==> src/rtl/ysyx_23060184_lsu_axi_if.sv <==
// ysyx_23060184_lsu_axi_if: AXI4-Lite read/write channel bundle between the LSU and the interconnect
interface ysyx_23060184_lsu_axi_if #(
    parameter int DATA_WIDTH = 32,
    parameter int ADDR_WIDTH = 32
);
    logic [ADDR_WIDTH-1:0]   araddr;
    logic                    arvalid;
    logic                    arready;
    logic [DATA_WIDTH-1:0]   rdata;
    logic [1:0]              rresp;
    logic                    rvalid;
    logic                    rready;
    logic [ADDR_WIDTH-1:0]   awaddr;
    logic                    awvalid;
    logic                    awready;
    logic [DATA_WIDTH-1:0]   wdata;
    logic [DATA_WIDTH/8-1:0] wstrb;
    logic                    wvalid;
    logic                    wready;
    logic [1:0]              bresp;
    logic                    bvalid;
    logic                    bready;

    modport master (
        output araddr, arvalid, rready, awaddr, awvalid, wdata, wstrb, wvalid, bready,
        input  arready, rdata, rresp, rvalid, awready, wready, bresp, bvalid
    );

    modport slave (
        input  araddr, arvalid, rready, awaddr, awvalid, wdata, wstrb, wvalid, bready,
        output arready, rdata, rresp, rvalid, awready, wready, bresp, bvalid
    );
endinterface

==> src/rtl/ysyx_23060184_lsu_axi.sv <==
// ysyx_23060184_lsu_axi: load/store unit turning each EX memory op into one arbitrated AXI4-Lite transaction
module ysyx_23060184_lsu_axi #(
    parameter int DATA_WIDTH = 32,
    parameter int ADDR_WIDTH = 32,
    parameter int NUM_REGIONS = 2,
    parameter logic [NUM_REGIONS*ADDR_WIDTH-1:0] REGION_BASE = {32'h0f00_0000, 32'h1000_0000},
    parameter logic [NUM_REGIONS*ADDR_WIDTH-1:0] REGION_MASK = {32'hff00_0000, 32'hffff_f000},
    parameter int GRANT_WIDTH = 2,
    parameter logic [GRANT_WIDTH-1:0] GRANT_ID = 2'b10
) (
    input  logic                   clk,
    input  logic                   resetn,
    input  logic                   ex_valid,
    output logic                   lsu_ready,
    input  logic                   mem_read,
    input  logic                   mem_write,
    input  logic [1:0]             size,
    input  logic                   is_unsigned,
    input  logic [ADDR_WIDTH-1:0]  addr,
    input  logic [DATA_WIDTH-1:0]  st_data,
    output logic                   wb_valid,
    input  logic                   wb_ready,
    output logic [DATA_WIDTH-1:0]  ld_result,
    output logic                   fault,
    output logic [1:0]             fault_cause,
    output logic                   arb_req,
    input  logic [GRANT_WIDTH-1:0] arb_grant,
    output logic [NUM_REGIONS-1:0] region_sel,
    ysyx_23060184_lsu_axi_if.master axi
);
    localparam int STRB = DATA_WIDTH / 8;
    localparam int OFFW = $clog2(STRB);

    typedef enum logic [2:0] {IDLE, REQ, AR, R, AW_W, B, DONE} state_t;

    state_t                  state;
    logic [OFFW-1:0]         off_q;
    logic [1:0]              size_q;
    logic                    uns_q;
    logic                    load_q;

    logic                    is_mem;
    logic                    mis;
    logic                    unmapped;
    logic [NUM_REGIONS-1:0]  hit;
    logic [OFFW-1:0]         off;
    logic [ADDR_WIDTH-1:0]   aligned;
    logic [STRB-1:0]         lanes;
    logic [DATA_WIDTH-1:0]   sh;
    logic [DATA_WIDTH-1:0]   keep;
    logic                    neg;
    logic [DATA_WIDTH-1:0]   ld_ext;
    logic                    aw_ok;
    logic                    w_ok;

    // Lowest-indexed region wins, so scan downwards and let lower hits overwrite.
    always_comb begin
        hit = '0;
        for (int i = NUM_REGIONS - 1; i >= 0; i--)
            if ((addr & REGION_MASK[i*ADDR_WIDTH +: ADDR_WIDTH]) == REGION_BASE[i*ADDR_WIDTH +: ADDR_WIDTH])
                hit = NUM_REGIONS'(1) << i;
    end

    always_comb begin
        is_mem   = mem_read || mem_write;
        off      = addr[OFFW-1:0];
        aligned  = {addr[ADDR_WIDTH-1:OFFW], OFFW'(0)};
        unmapped = hit == '0;
        mis      = size == 2'd1 ? addr[0] :
                   size == 2'd2 ? |addr[1:0] :
                   size == 2'd3 ? (DATA_WIDTH == 32 || |addr[2:0]) : 1'b0;
        lanes    = size == 2'd0 ? STRB'(1) : size == 2'd1 ? STRB'(3) : size == 2'd2 ? STRB'(15) : '1;
        sh       = axi.rdata >> {off_q, 3'b000};
        keep     = size_q == 2'd0 ? DATA_WIDTH'(64'hff) :
                   size_q == 2'd1 ? DATA_WIDTH'(64'hffff) :
                   size_q == 2'd2 ? DATA_WIDTH'(64'hffff_ffff) : '1;
        neg      = !uns_q && (size_q == 2'd0 ? sh[7] : size_q == 2'd1 ? sh[15] : size_q == 2'd2 ? sh[31] : 1'b0);
        ld_ext   = (sh & keep) | (neg ? ~keep : '0);
        aw_ok    = !axi.awvalid || axi.awready;
        w_ok     = !axi.wvalid || axi.wready;
    end

    always_ff @(posedge clk) begin
        if (!resetn) begin
            state       <= IDLE;
            lsu_ready   <= 1'b1;
            wb_valid    <= 1'b0;
            ld_result   <= '0;
            fault       <= 1'b0;
            fault_cause <= 2'd0;
            arb_req     <= 1'b0;
            region_sel  <= '0;
            off_q       <= '0;
            size_q      <= 2'd0;
            uns_q       <= 1'b0;
            load_q      <= 1'b0;
            axi.araddr  <= '0;
            axi.arvalid <= 1'b0;
            axi.rready  <= 1'b0;
            axi.awaddr  <= '0;
            axi.awvalid <= 1'b0;
            axi.wdata   <= '0;
            axi.wstrb   <= '0;
            axi.wvalid  <= 1'b0;
            axi.bready  <= 1'b0;
        end else begin
            case (state)
                IDLE: if (ex_valid) begin
                    lsu_ready  <= 1'b0;
                    off_q      <= off;
                    size_q     <= size;
                    uns_q      <= is_unsigned;
                    load_q     <= mem_read;
                    region_sel <= is_mem ? hit : '0;
                    ld_result  <= '0;
                    if (!is_mem || mis || unmapped) begin
                        state       <= DONE;
                        wb_valid    <= 1'b1;
                        fault       <= is_mem;
                        fault_cause <= is_mem && !mis ? 2'd1 : 2'd0;
                    end else begin
                        state       <= REQ;
                        arb_req     <= 1'b1;
                        fault       <= 1'b0;
                        fault_cause <= 2'd0;
                        if (mem_read) axi.araddr <= aligned;
                        else begin
                            axi.awaddr <= aligned;
                            axi.wdata  <= st_data << {off, 3'b000};
                            axi.wstrb  <= lanes << off;
                        end
                    end
                end
                REQ: if (arb_grant == GRANT_ID) begin
                    state       <= load_q ? AR : AW_W;
                    axi.arvalid <= load_q;
                    axi.awvalid <= !load_q;
                    axi.wvalid  <= !load_q;
                end
                AR: if (axi.arready) begin
                    state       <= R;
                    axi.arvalid <= 1'b0;
                    axi.rready  <= 1'b1;
                end
                R: if (axi.rvalid) begin
                    state       <= DONE;
                    axi.rready  <= 1'b0;
                    wb_valid    <= 1'b1;
                    fault       <= |axi.rresp;
                    fault_cause <= |axi.rresp ? 2'd2 : 2'd0;
                    ld_result   <= |axi.rresp ? '0 : ld_ext;
                end
                // Address and data channels complete independently, in any order.
                AW_W: begin
                    if (axi.awready) axi.awvalid <= 1'b0;
                    if (axi.wready) axi.wvalid <= 1'b0;
                    if (aw_ok && w_ok) begin
                        state      <= B;
                        axi.bready <= 1'b1;
                    end
                end
                B: if (axi.bvalid) begin
                    state       <= DONE;
                    axi.bready  <= 1'b0;
                    wb_valid    <= 1'b1;
                    fault       <= |axi.bresp;
                    fault_cause <= |axi.bresp ? 2'd2 : 2'd0;
                end
                DONE: if (wb_ready) begin
                    state       <= IDLE;
                    lsu_ready   <= 1'b1;
                    wb_valid    <= 1'b0;
                    arb_req     <= 1'b0;
                    region_sel  <= '0;
                    fault       <= 1'b0;
                    fault_cause <= 2'd0;
                    ld_result   <= '0;
                end
                default: state <= IDLE;
            endcase
        end
    end
endmodule

==> src/flat_wrapper.sv <==
// flat-port wrapper written by rule: the top's interface ports become plain ports
module ysyx_23060184_lsu_axi_flat 
#(
    parameter int DATA_WIDTH = 32,
    parameter int ADDR_WIDTH = 32,
    parameter int NUM_REGIONS = 2,
    parameter logic [NUM_REGIONS*ADDR_WIDTH-1:0] REGION_BASE = {32'h0f00_0000, 32'h1000_0000},
    parameter logic [NUM_REGIONS*ADDR_WIDTH-1:0] REGION_MASK = {32'hff00_0000, 32'hffff_f000},
    parameter int GRANT_WIDTH = 2,
    parameter logic [GRANT_WIDTH-1:0] GRANT_ID = 2'b10
)
  (clk, resetn, ex_valid, lsu_ready, mem_read, mem_write, size, is_unsigned, addr, st_data, wb_valid, wb_ready, ld_result, fault, fault_cause, arb_req, arb_grant, region_sel, axi_araddr, axi_arvalid, axi_rready, axi_awaddr, axi_awvalid, axi_wdata, axi_wstrb, axi_wvalid, axi_bready, axi_arready, axi_rdata, axi_rresp, axi_rvalid, axi_awready, axi_wready, axi_bresp, axi_bvalid);
  ysyx_23060184_lsu_axi_if #(.DATA_WIDTH(DATA_WIDTH), .ADDR_WIDTH(ADDR_WIDTH)) axi_i ();
  input  logic clk;
  input  logic resetn;
  input  logic ex_valid;
  output logic lsu_ready;
  input  logic mem_read;
  input  logic mem_write;
  input  logic [1:0] size;
  input  logic is_unsigned;
  input  logic [ADDR_WIDTH-1:0] addr;
  input  logic [DATA_WIDTH-1:0] st_data;
  output logic wb_valid;
  input  logic wb_ready;
  output logic [DATA_WIDTH-1:0] ld_result;
  output logic fault;
  output logic [1:0] fault_cause;
  output logic arb_req;
  input  logic [GRANT_WIDTH-1:0] arb_grant;
  output logic [NUM_REGIONS-1:0] region_sel;
  output wire logic [$bits(axi_i.araddr)-1:0] axi_araddr;
  output wire logic [$bits(axi_i.arvalid)-1:0] axi_arvalid;
  output wire logic [$bits(axi_i.rready)-1:0] axi_rready;
  output wire logic [$bits(axi_i.awaddr)-1:0] axi_awaddr;
  output wire logic [$bits(axi_i.awvalid)-1:0] axi_awvalid;
  output wire logic [$bits(axi_i.wdata)-1:0] axi_wdata;
  output wire logic [$bits(axi_i.wstrb)-1:0] axi_wstrb;
  output wire logic [$bits(axi_i.wvalid)-1:0] axi_wvalid;
  output wire logic [$bits(axi_i.bready)-1:0] axi_bready;
  input wire logic [$bits(axi_i.arready)-1:0] axi_arready;
  input wire logic [$bits(axi_i.rdata)-1:0] axi_rdata;
  input wire logic [$bits(axi_i.rresp)-1:0] axi_rresp;
  input wire logic [$bits(axi_i.rvalid)-1:0] axi_rvalid;
  input wire logic [$bits(axi_i.awready)-1:0] axi_awready;
  input wire logic [$bits(axi_i.wready)-1:0] axi_wready;
  input wire logic [$bits(axi_i.bresp)-1:0] axi_bresp;
  input wire logic [$bits(axi_i.bvalid)-1:0] axi_bvalid;
  assign axi_araddr = axi_i.araddr;
  assign axi_arvalid = axi_i.arvalid;
  assign axi_rready = axi_i.rready;
  assign axi_awaddr = axi_i.awaddr;
  assign axi_awvalid = axi_i.awvalid;
  assign axi_wdata = axi_i.wdata;
  assign axi_wstrb = axi_i.wstrb;
  assign axi_wvalid = axi_i.wvalid;
  assign axi_bready = axi_i.bready;
  assign axi_i.arready = axi_arready;
  assign axi_i.rdata = axi_rdata;
  assign axi_i.rresp = axi_rresp;
  assign axi_i.rvalid = axi_rvalid;
  assign axi_i.awready = axi_awready;
  assign axi_i.wready = axi_wready;
  assign axi_i.bresp = axi_bresp;
  assign axi_i.bvalid = axi_bvalid;
  ysyx_23060184_lsu_axi #(.DATA_WIDTH(DATA_WIDTH), .ADDR_WIDTH(ADDR_WIDTH), .NUM_REGIONS(NUM_REGIONS), .REGION_BASE(REGION_BASE), .REGION_MASK(REGION_MASK), .GRANT_WIDTH(GRANT_WIDTH), .GRANT_ID(GRANT_ID)) u_core (.clk(clk), .resetn(resetn), .ex_valid(ex_valid), .lsu_ready(lsu_ready), .mem_read(mem_read), .mem_write(mem_write), .size(size), .is_unsigned(is_unsigned), .addr(addr), .st_data(st_data), .wb_valid(wb_valid), .wb_ready(wb_ready), .ld_result(ld_result), .fault(fault), .fault_cause(fault_cause), .arb_req(arb_req), .arb_grant(arb_grant), .region_sel(region_sel), .axi(axi_i));
endmodule
==> config.mk <==
export PLATFORM = asap7
export DESIGN_NAME = ysyx_23060184_lsu_axi_flat
export DESIGN_NICKNAME = d
export VERILOG_FILES = /design/src/rtl/ysyx_23060184_lsu_axi_if.sv /design/src/rtl/ysyx_23060184_lsu_axi.sv /design/src/flat_wrapper.sv
export SDC_FILE = /design/constraint.sdc
export NUM_CORES = 1
export LEC_CHECK = 0
export ABC_AREA = 1
export BUFFER_PORTS_ARGS = -buffer_cell BUFx4_ASAP7_75t_R
export CAP_MARGIN = 5
export CORE_MARGIN = 1
export CORE_UTILIZATION = 55
export CORNER = BC
export DETAILED_ROUTE_END_ITERATION = 8
export GPL_TIMING_DRIVEN = 0
export PLACE_DENSITY = 0.82
export SLEW_MARGIN = 10
export SYNTH_ARGS = -nofsm -noshare
export SYNTH_HDL_FRONTEND = slang
export SYNTH_SLANG_ARGS = --single-unit
==> constraint.sdc <==
# times in ps, capacitances in fF
create_clock -name clk -period 290 [get_ports clk]
set_clock_uncertainty 20 [all_clocks]
set_input_delay 14.5 -clock clk [delete_from_list [all_inputs] [get_ports clk]]
set_output_delay 14.5 -clock clk [all_outputs]
set_load 0.5 [all_outputs]
=== After elaboration in Yosys (flattened, before gate mapping) ===
Index checks and enable logic that the tools add are counted.

* Bits in registers: 150
* Output and inout port bits: 145

* Eq/ne operators: 25
* Shifts and indexed selects: 3
* Muxes and demuxes: 71
* Bitwise gates (word level): 5
* Reductions and logical operators: 42

{| class="wikitable"
|+ Operator list
! kind !! count
|-
| two-way mux 32 bit || 7
|-
| case mux 32 bit (3 select lines) || 1
|-
| AND 32 bit || 1
|-
| NOT 32 bit || 1
|-
| OR 32 bit || 1
|-
| left shift 32 x 5 -> 32 bit || 1
|-
| >> shifter 32 x 5 -> 32 bit || 1
|-
| two-way mux 1 bit || 29
|-
| two-way mux 3 bit || 9
|-
| two-way mux 2 bit || 11
|-
| case mux 3 bit (7 select lines) || 1
|-
| == test 20 x 17 -> 1 bit (second input constant) || 1
|-
| AND reduction 3 bit || 6
|-
| inequality test 2 bit (second input constant) || 8
|-
| AND reduction 4 bit || 4
|-
| case mux 1 bit (2 select lines) || 7
|-
| nonzero test 2 bit || 5
|-
| == test 3 bit (second input constant) || 3
|-
| == test 2 bit (second input constant) || 4
|-
| == test 8 x 4 -> 1 bit (second input constant) || 1
|-
| two-way mux 4 bit || 2
|-
| case mux 1 bit (4 select lines) || 2
|-
| case mux 2 bit (4 select lines) || 1
|-
| AND reduction 7 bit || 1
|-
| other kinds (18) || 38
|}

=== Depth between registers and ports, before layout ===
Gate-level depths: netlist of the first run.

* Depth after elaboration: 10
* Depth in mapped cells: 12
* Gate-level depth less buffers: 9

=== Worst setup path after synthesis of the first run ===
OpenSTA, ideal clock, no wires.

* Kind: flip-flop to flip-flop
* Start point: register u_core.state[0]
* End point: register u_core.ld_result[23]
* Setup time: 13.9 ps
* Arrival: 199.0 ps
* Data required time: 256.1 ps
* Slack: 57.1 ps
* Stages on the path, launching flop included: 11
* Buffers on the path: 3
* Cells stage by stage: DFFHQNx1 BUFx3 INVx3 NOR2x1 NAND3x1 NAND3x1 AO21x1 BUFx3 BUFx4f NAND2x1 AOI21x1

* Cells in the longest elaborated chain, start to end: 3
* Elaborated cells between the ends (all ways): 9

{| class="wikitable"
|+ RTL lines
! what !! RTL line !! source
|-
| from (decl) || ysyx_23060184_lsu_axi.sv:36 || <nowiki>state_t state;</nowiki>
|-
| from (signal assigned) || ysyx_23060184_lsu_axi.sv:135 || <nowiki>state <= load_q ? AR : AW_W;</nowiki>
|-
| == test 3 x 2 -> 1 bit, or another cell as far along || ysyx_23060184_lsu_axi.sv:107 || <nowiki>case (state)</nowiki>
|-
| inequality test 2 bit (no source line) or nonzero test 3 bit (tied branches) || -- ||
|-
| AND reduction 4 bit (no source line) || -- ||
|-
| to (signal assigned) || ysyx_23060184_lsu_axi.sv:151 || <nowiki>ld_result <= |axi.rresp ? '0 : ld_ext;</nowiki>
|-
| to (decl) || ysyx_23060184_lsu_axi.sv:23 || <nowiki>output logic [DATA_WIDTH-1:0] ld_result,</nowiki>
|}

Parallel ways exist; a longest one is shown, timed or not.
A chain may end at the register's enable or synchronous reset.

=== Worst setup path in the final report of the first run ===
* Start point: register u_core.state[0]
* End point: register u_core.ld_result[1]

Same word-level chain as after synthesis.

==> out/metrics.csv, run 1 <==
metric,value,unit
Core ar.,241.0,um^2
Slew HR,0.7548,
drt drc,0,
"Buf+Inv Stages, Crit Path",4,
final hold violations,2,
vias in the first global route,11980,
Boundary Pins,261,
synthesized cell area,136.2,um^2
synthesis-stage register bit count,150,
main combinational cell family by area after synthesis,simple AND/OR/NAND/NOR gates,
GRT Resource Usage Total,0.1513,
simple-gate area share of the yosys netlist,0.3452,
Root Driver,BUFx4,
Setup TNS,0,ps
M2 wire length,1351,um
Worst Path Arrival,301,ps
Crit-path slowest cell,DFFHQNx1,
row count,57,
Tmin final,271.5,ps
Fmax,3683,MHz
post-synthesis compound-gate area fraction,0.2226,
Clock transition at path regs,19,ps
Placed Area,165.7,um^2
P_sw,0.001135,W
max_cap viols,0,
# setup viols final,0,
P_int,0.001793,W
worst hold path class,primary input to flop,
VDD IR max,7736,uV
Static Leak,134.1,nW
pin count of the biggest net entering global routing,17,
RSZ-0062 raised after global routing,false,
clk buf depth,2,
Netlist cell types,31,
M4 routed WL,432,um
post-synth top area share,0.3212,
n_diodes,0,
grt ovf,0,
mean area per synthesized cell,0.1186,um^2
post-cts gate resize count,0,
ratio of final minimum period to clock period,0.9363,
CTS tree,built,
DRT Pass-1 Iters,4,
CP top delay family,simple AND/OR/NAND/NOR gates,
CP Max Fanout,10,
final WL,4048,um
hpwl dp,2575,um
TritonCTS Buffers,17,
fraction of the mapped netlist area in adder cells,0,
CP endpoint kind,flop,
M3 WL,2086,um
first-pass GRT wire length,6153,um
clock share of power,0.277,
Synth area leaders,"DFFHQNx1 (32%), NAND2x1 (13%), AOI21x1 (12%), NAND3x1 (11%), INVx1 (6.0%)",
Tightest Pin Transition,78.46,ps
proportion of power drawn by combinational gates,0.425,
Routed Antenna Nets,0,
final instance area,197.7,um^2
Buffers on Ports,255,
register area share after synthesis,0.3212,
Flop pwr share,0.298,
DR WL/cell,2.131,um
share of layout cells above drive strength 1,0.4675,
cell count after synthesis,1148,
vias per cell,6.555,
switching part of the total,0.3877,
die area,314.5,um^2
Filler Cells Inserted,1022,
Crit Path Class,flop to flop,
initial DRC count,178,
"area leader, netlist",DFFHQNx1,
Die H,17.74,um
Worst-Skew Late Latency,65,ps
Die Wd,17.74,um
CP cell instances,"BUFx3, INVx3, NOR2x1, NAND3x1, NAND3x1, NOR3x1, BUFx3, NAND2x1, BUFx2, AOI21x1",
failing checks,negative hold slack,
via count,12460,
worst hold slack,-1.565,ps
area growth from synthesis to layout,45.15,%
XOR/XNOR Fraction of Synth Area,0,
CP required,320,ps
routability cong.,0.5702,
status,finished with violations,
CTS HTree Levels,4,
Final Max Slew Viols,0,
final-stage net count,1889,
effective utilization at floorplan,0.5650,
power density cells,14820,nW/um^2
max incr delay on CP,35,ps
yosys synthesis warning count,1,
clock tree sinks,150,
Critical Path Source Type,flop,
-- flip-flops by register name, summed over array words and instances (netlist names), 2 cells and up --
register,cells
u_core.axi.araddr,30
u_core.axi.awaddr,30
u_core.axi.wdata,32
u_core.axi.wstrb,4
u_core.fault_cause,2
u_core.ld_result,32
u_core.off_q,2
u_core.region_sel,2
u_core.size_q,2
u_core.state,3
-- final cells by class --
class / count / area [um^2] / share of cell area
sequential: 150 / 43.74 / 0.2213
clock buffer: 19 / 3.835 / 0.01940
timing repair buffer: 603 / 51.39 / 0.2600
inverter: 191 / 8.486 / 0.04293
tap: 114 / 3.324 / 0.01682
clock inverter: 13 / 2.799 / 0.01416
buffer: 79 / 6.590 / 0.03334
tie: 4 / 0.1750 / 0.0008852
multi-input combinational: 727 / 77.32 / 0.3912
-- layer usage --
| layer | share of wire | vias up | global-route usage |
|---|---|---|---|
| M5 | 0.044 | 0 | 0.04807 |
| M4 | 0.11 | 200 | 0.04540 |
| M3 | 0.52 | 926 | 0.3233 |
| M7 | 0 | - | 0 |
| M2 | 0.33 | 6475 | 0.3167 |
| M6 | 0 | 0 | 0 |
| M1 | - | 4854 | - |
-- path summary, 6_finish.rpt --
path	start	endpoint	slack [ps]	cells after the start
hold / removal	st_data[10]	u_core.axi.wdata[10]	-2	6
setup / recovery	u_core.state[0]	u_core.ld_result[1]	18	10
setup reg to reg	u_core.state[0]	u_core.ld_result[1]	18	10
hold reg to reg	u_core.axi.awaddr[30]	u_core.axi.awaddr[30]	22	2
-- cells in the final DEF, fill, tap and decap left out, types with 2 or more instances in the layout --
master        count
AO22x1            7
BUFx12            2
AND3x1           13
TIELOx1           4
OR2x2            19
AO21x1           50
INVx2             2
AND2x2           59
NOR3x1            3
DFFHQNx1        150
NAND3x1          96
INVx1           186
OA21x2           32
BUFx6f            6
OAI21x1          39
INVx3             4
INVx5             2
BUFx10           16
CKINVDCx6p67      5
AOI21x1         135
BUFx4           256
INVx6             2
NAND2x1         210
NOR2x1           44
OR4x1             2
BUFx3             9
BUFx2           406
OA211x2           3
NOR2x2            2
BUFx4f            6
AO32x1            8
-- through the flow --
| stage | hold slack (ps) | worst slack (ps) | util | total power (W) | cells |
|---|---|---|---|---|---|
| after CTS | -15.98 | 29.13 | 0.8102 | 0.002895 | 1867 |
| after global placement | 13.55 | 36.97 | 0.6874 | 0.001983 | 1520 |
| after floorplan | 0.07152 | 57.13 | - | 0.001790 | 1151 |
| after global routing | 0.03866 | 13.00 | 0.8201 | 0.002993 | 1900 |
| after detailed placement | 13.79 | 35.47 | 0.6874 | 0.001990 | 1520 |
| final | -1.565 | 18.48 | 0.8201 | 0.002929 | 1900 |
-- cell usage after synthesis, drive strengths merged --
cell    count
AO32        8
AO22        7
NOR2       46
NOR3        3
OAI21      39
AND3       13
AO21       50
NAND3      96
AND4        1
AOI21     135
NAND2     211
BUF        79
AND5        1
TIELO       1
AND2       59
OR4         2
OR2        19
AOI211      1
OA21       32
OR3         1
INV       191
OA211       3
DFFHQN    150
-- worst reg2reg max path, stage delays in order (launching register included) --
cell	delay [ps]
DFFHQNx1	35
BUFx3	21
INVx3	14
NOR2x1	22
NAND3x1	28
NAND3x1	21
NOR3x1	28
BUFx3	31
NAND2x1	12
BUFx2	16
AOI21x1	9
-- power by group through the flow --
stage               combinational, W  clock [W]  sequential [W]
floorplan                   0.000895          0        0.000895
global route                 0.00129   0.000832        0.000873
global placement             0.00109          0        0.000898
CTS                          0.00121   0.000808        0.000872
finish                       0.00125   0.000812        0.000871
detailed placement           0.00109          0        0.000899
-- cell families (layout without fill, tap and decap cells) --
| family | after synthesis | count (layout) |
|---|---|---|
| buffers and inverters | 270 | 905 |
| AND/OR/NAND/NOR | 452 | 452 |
| other | 1 | 4 |
| AO/OA/AOI/OAI | 275 | 275 |
| flip-flops | 150 | 150 |
-- repair_timing --
action | CTS | global route
hold buffers | 315 | 33
setup buffers | 0 | 0
endpoints found under the hold margin | 149 | 24
No activity file was read; power rests on OpenSTA's default activity.
==> run 2: changes to the inputs <==
ABC_AREA = not set   (was 1)
CORE_UTILIZATION = 53   (was 55)
==> run 2 against run 1 <==
Effect of this change: the flow now finishes without violations; register-to-register slack worse by 13 ps; flip-flop and latch count unchanged; cell count down 14%; global-route usage up 0.39 points; via count down 10%; fmax down 4.7%; sequential share of layout area up 3.7 points; combinational power down 28%; worst setup slack worse by 13 ps; critical path depth down 1; area after synthesis down 17%; critical endpoint is now u_core.axi.araddr[20]; largest cell class unchanged.
==> out/metrics.csv, run 2 <==
metric,value,unit
status,"complete, no violations",
synthesis-stage register bit count,150,
worst reg-to-reg setup slack,5,ps
CP required,325,ps
TritonCTS Buffers,17,
Filler Cells Inserted,837,
Core ar.,207.9,um^2
CP dominant cell by count,BUFx2,
cell count after synthesis,965,
n_diodes,0,
final WL,3589,um
Routed Antenna Nets,0,
post-synth top area share,0.3871,
critical path depth,9,
worst hold path class,primary input to flop,
Slew HR,0.8066,
Post-CTS Setup Inserts,0,
vias per cell,6.805,
vias in the first global route,10640,
clock tree sinks,150,
row count,53,
Worst Setup EP,u_core.axi.araddr[20],
Die Wd,16.60,um
die area,275.6,um^2
Worst Path Arrival,320,ps
power density cells,15890,nW/um^2
Clock transition at path regs,14,ps
routability cong.,0.6214,
Critical Path Source Type,flop,
area growth from synthesis to layout,50.08,%
CP top delay family,simple AND/OR/NAND/NOR gates,
"area leader, netlist",DFFHQNx1,
most frequent cells after synthesis,"INVx1 (167), DFFHQNx1 (150), AND2x2 (87)",
Boundary Pins,261,
# setup viols final,0,
DR WL/cell,2.188,um
hpwl dp,2366,um
DRT Pass-1 Iters,4,
Seq. cell area,43.75,um^2
Tightest Pin Transition,61.88,ps
Fmax,3512,MHz
Post-synth ARST share,0,
mean area per synthesized cell,0.1171,um^2
Crit-path slowest cell,DFFHQNx2,
clk buf depth,2,
Critical Path Source,u_core.state[0],
drt drc,0,
effective utilization at floorplan,0.5435,
max incr delay on CP,50,ps
Placed Area,142.2,um^2
CP Max Fanout,10,
Die H,16.60,um
top-count cell post-synth,INVx1,
Worst R2R Start,u_core.state[0],
VDD IR max,8824,uV
synthesized cell area,113.0,um^2
final hold violations,0,
multi-input logic area,56.85,um^2
ratio of final minimum period to clock period,0.9820,
Buffers on Ports,255,
Worst-Skew Late Latency,62,ps
Final Max Slew Viols,0,
via count,11160,
max_cap viols,0,
FF-to-FF End,u_core.axi.araddr[20],
worst hold slack,2.811,ps
Root Driver,BUFx4,
CTS tree,built,
Crit Path Class,flop to flop,
GRT Resource Usage Total,0.1552,
Static Leak,122.7,nW
"commonest cells after routing, fill and taps aside","BUFx2 (342), BUFx4 (256), INVx1 (167)",
"Buf+Inv Stages, Crit Path",3,
"most common cell after layout, fill and taps aside",BUFx2,
Tmin final,284.8,ps
CTS HTree Levels,4,
pin count of the biggest net entering global routing,17,
CP cell instances,"AND3x1, AND2x2, NAND2x1, OR3x1, BUFx2, BUFx2, NAND2x1, OA211x2, BUFx2",
r2r worst-path depth,9,
final instance area,169.6,um^2
register area share after synthesis,0.3871,
Main synth FF type,DFFHQNx1,
Netlist cell types,29,
grt ovf,0,
Synth area leaders,"DFFHQNx1 (39%), OA211x2 (8.9%), OA21x2 (7.0%), AND2x2 (6.7%), INVx1 (6.5%)",
initial DRC count,229,
share of layout cells above drive strength 1,0.6128,
Largest regs,"u_core.axi.wdata x32, u_core.ld_result x32",
yosys synthesis warning count,1,
first-pass GRT wire length,5513,um
CP endpoint kind,flop,
final-stage net count,1637,
## run 2: per-stage QoR
step / TNS (ps) / std cells / setup slack [ps] / total power (W) / utilization
floorplan: 0 / 968 / 30.52 / 0.001515 / -
global placement: 0 / 1329 / 11.08 / 0.001682 / 0.6842
global route: -10.72 / 1640 / -1.962 / 0.002749 / 0.8157
finish: 0 / 1640 / 5.234 / 0.002695 / 0.8157
detailed placement: 0 / 1329 / 10.57 / 0.001686 / 0.6842
CTS: 0 / 1634 / 6.561 / 0.002672 / 0.8129
## run 2: area by class of cell
cell class                      instances  area share
Buffer                                 67     0.03052
Tie cell                                4    0.001032
Multi-Input combinational cell        580      0.3353
Sequential cell                       150      0.2580
Timing Repair Buffer                  534      0.2734
Clock buffer                           22     0.03156
Clock inverter                         10    0.008856
Inverter                              167     0.04308
Tap cell                              106     0.01823
## run 2: worst min-delay path: stages
cell,delay (ps)
BUFx4,16
AO21x1,15
AO221x1,16
BUFx2,13
OA211x2,23
## run 2: how the worst min path moves through the flow
stage / startpoint / endpoint / depth (start not counted)
floorplan: addr[10] / u_core.axi.araddr[10] / 1
detailed placement: u_core.wb_valid / u_core.wb_valid / 1
CTS: st_data[20] / u_core.axi.wdata[20] / 5
finish: st_data[19] / u_core.axi.wdata[19] / 5
global route: st_data[19] / u_core.axi.wdata[19] / 5
global placement: u_core.wb_valid / u_core.wb_valid / 1
## run 2: routing by layer
metal / share of wire / wire, um / global-route usage / vias up
M6: 0 / 0 / 0 / 0
M2: 0.32 / 1162 / 0.3162 / 5739
M3: 0.50 / 1797 / 0.3314 / 965
M7: 0 / 0 / 0 / -
M4: 0.14 / 491 / 0.06261 / 169
M1: - / - / - / 4287
M5: 0.038 / 138 / 0.04224 / 0
## run 2: timing repair
action | in CTS | in global routing
hold endpoints to repair | 144 | 6
hold buffers | 273 | 6
endpoints found under the setup margin | 0 | 21
gates resized for setup | 0 | 4
## run 2: logic make-up after synthesis
logic type	count (synthesis)	share of synthesized area
AO/OA/AOI/OAI	279	0.2653
buffers and inverters	234	0.1105
flip-flops	150	0.3871
other	1	0.0003871
AND/OR/NAND/NOR	301	0.2367
## run 2: where the power goes
part           internal (W)  switching (W)
Sequential         0.000844      0.0000275
Clock              0.000560       0.000366
Combinational      0.000444       0.000453
==> run 3: changes to the inputs <==
ABC_AREA = 1   (was not set)
CORE_UTILIZATION = 55   (was 53)
PLACE_DENSITY = not set   (was 0.82)
PLACE_DENSITY_LB_ADDON = 0.2   (was not set)
SKIP_LAST_GASP = 1   (was not set)
==> run 3 against run 2 <==
Effect of this change: worst setup slack improved by 11 ps; critical path depth increased by 1; sequential share of layout area decreased by 3.7 points; non-clock buffer count increased by 79; critical path type unchanged; critical endpoint is now u_core.axi.awaddr[23].
==> out/metrics.csv, run 3 (same netlist as run 1, synthesis figures left out) <==
metric,value,unit
status,"complete, no violations",
vias in the first global route,11820,
final instance area,197.7,um^2
hpwl dp,2532,um
Die H,17.74,um
worst hold slack,1.025,ps
Static Leak,134.5,nW
area growth from synthesis to layout,45.18,%
die area,314.5,um^2
CTS HTree Levels,4,
# setup viols final,0,
"most common cell after layout, fill and taps aside",BUFx2,
multi-input logic area,77.32,um^2
Crit-path slowest cell,DFFHQNx1,
Filler Cells Inserted,1026,
pin count of the biggest net entering global routing,17,
Slew HR,0.7633,
total power,0.003001,W
max incr delay on CP,53,ps
Hold Path Depth,6,
Core ar.,241.0,um^2
Die Wd,17.74,um
Seq. cell area,43.74,um^2
M4 routed WL,400,um
Largest regs,"u_core.axi.wdata x32, u_core.ld_result x32",
Worst-Skew Late Latency,63,ps
via count,12360,
Post-CTS Setup Inserts,0,
RSZ-0062 raised after global routing,false,
vias per cell,6.511,
M2 wire length,1344,um
drt drc,0,
CP Max Fanout,10,
final WL,3955,um
M3 WL,2057,um
Worst Path Arrival,308,ps
r2r worst-path depth,10,
CP required,324,ps
Routed Antenna Nets,0,
clock tree sinks,150,
CP cell instances,"NAND2x1, NOR2x2, AND3x1, BUFx2, NAND2x2, BUFx6f, BUFx4f, NAND2x1, AOI21x1, BUFx2",
n_diodes,0,
Fmax,3655,MHz
Buffers on Ports,255,
Clock transition at path regs,15,ps
Tightest Pin Transition,75.74,ps
Critical Path Source Type,flop,
Placed Area,165.7,um^2
max_cap viols,0,
VDD IR max,8940,uV
initial DRC count,157,
post-cts gate resize count,0,
row count,57,
TritonCTS Buffers,17,
effective utilization at floorplan,0.5650,
clk buf depth,2,
DR WL/cell,2.084,um
Root Driver,BUFx4,
Crit Path Class,flop to flop,
DRT Pass-1 Iters,5,
power density cells,15180,nW/um^2
routability cong.,0.5673,
worst hold path class,primary input to flop,
first-pass GRT wire length,5992,um
Boundary Pins,261,
GRT Resource Usage Total,0.1470,
ratio of final minimum period to clock period,0.9434,
final-stage net count,1887,
Final Max Slew Viols,0,
CTS Hold Buffers Added,312,
CTS tree,built,
"commonest cells after routing, fill and taps aside","BUFx2 (405), BUFx4 (256), NAND2x1 (210)",
CP endpoint kind,flop,
grt ovf,0,
Tmin final,273.6,ps
Setup TNS,0,ps
share of layout cells above drive strength 1,0.4669,
final hold violations,0,
-- run 3: changes by cell type in the layout (fill, tap and decap cells not counted), sizes merged, moves of 35 or more --
cell,previous run,this run
NAND2,48,211
AOI21,12,135
NAND3,0,96
OA211,86,3
BUF,623,702
OA21,77,32
AND3,49,13
OAI21,4,39
-- run 3: power breakdown --
| group | switching (W) | leakage (nW) | total [W] | internal, W |
|---|---|---|---|---|
| combinational | 0.000715 | 104 | 0.00124 | 0.000529 |
| clock | 0.000380 | 5.63 | 0.000885 | 0.000505 |
| sequential | 0.0000247 | 24.7 | 0.000872 | 0.000847 |
-- run 3: area by class of cell --
class	instances	area share
multi-input cells	727	0.3911
repair buffers	601	0.2592
clock buffers	22	0.02463
clock inverters	10	0.009882
well taps	114	0.01681
plain buffers	79	0.03333
inverters	191	0.04292
tie cells	4	0.0008850
flip-flops and latches	150	0.2212
-- run 3: worst max-delay path: cells and delay by family, from the launching register on --
family / cells / cell delay [ps]
buffers and inverters: 4 / 83
DFF: 1 / 53
and+or+nand+nor: 5 / 88
AOI/OAI and AO/OA: 1 / 10
-- run 3: per-stage QoR --
stage	setup WS, ps	utilization	std cells
finish	16.41	0.8203	1898
global route	11.99	0.8203	1898
CTS	27.22	0.8100	1864
detailed placement	35.85	0.6874	1520
global placement	35.10	0.6874	1520
floorplan	57.13	-	1151
-- run 3: metal layers --
metal  share of wire  GRT usage
M2              0.34     0.3073
M3              0.52     0.3189
M4              0.10    0.04491
M5             0.039    0.03980
M6                 0          0
M7                 0          0
-- run 3: worst paths after layout --
path | from | end | slack [ps]
setup reg to reg | u_core.state[1] | u_core.axi.awaddr[23] | 16
setup / recovery | u_core.state[1] | u_core.axi.awaddr[23] | 16
hold reg to reg | u_core.arb_req | u_core.arb_req | 21
hold / removal | st_data[23] | u_core.axi.wdata[31] | 1
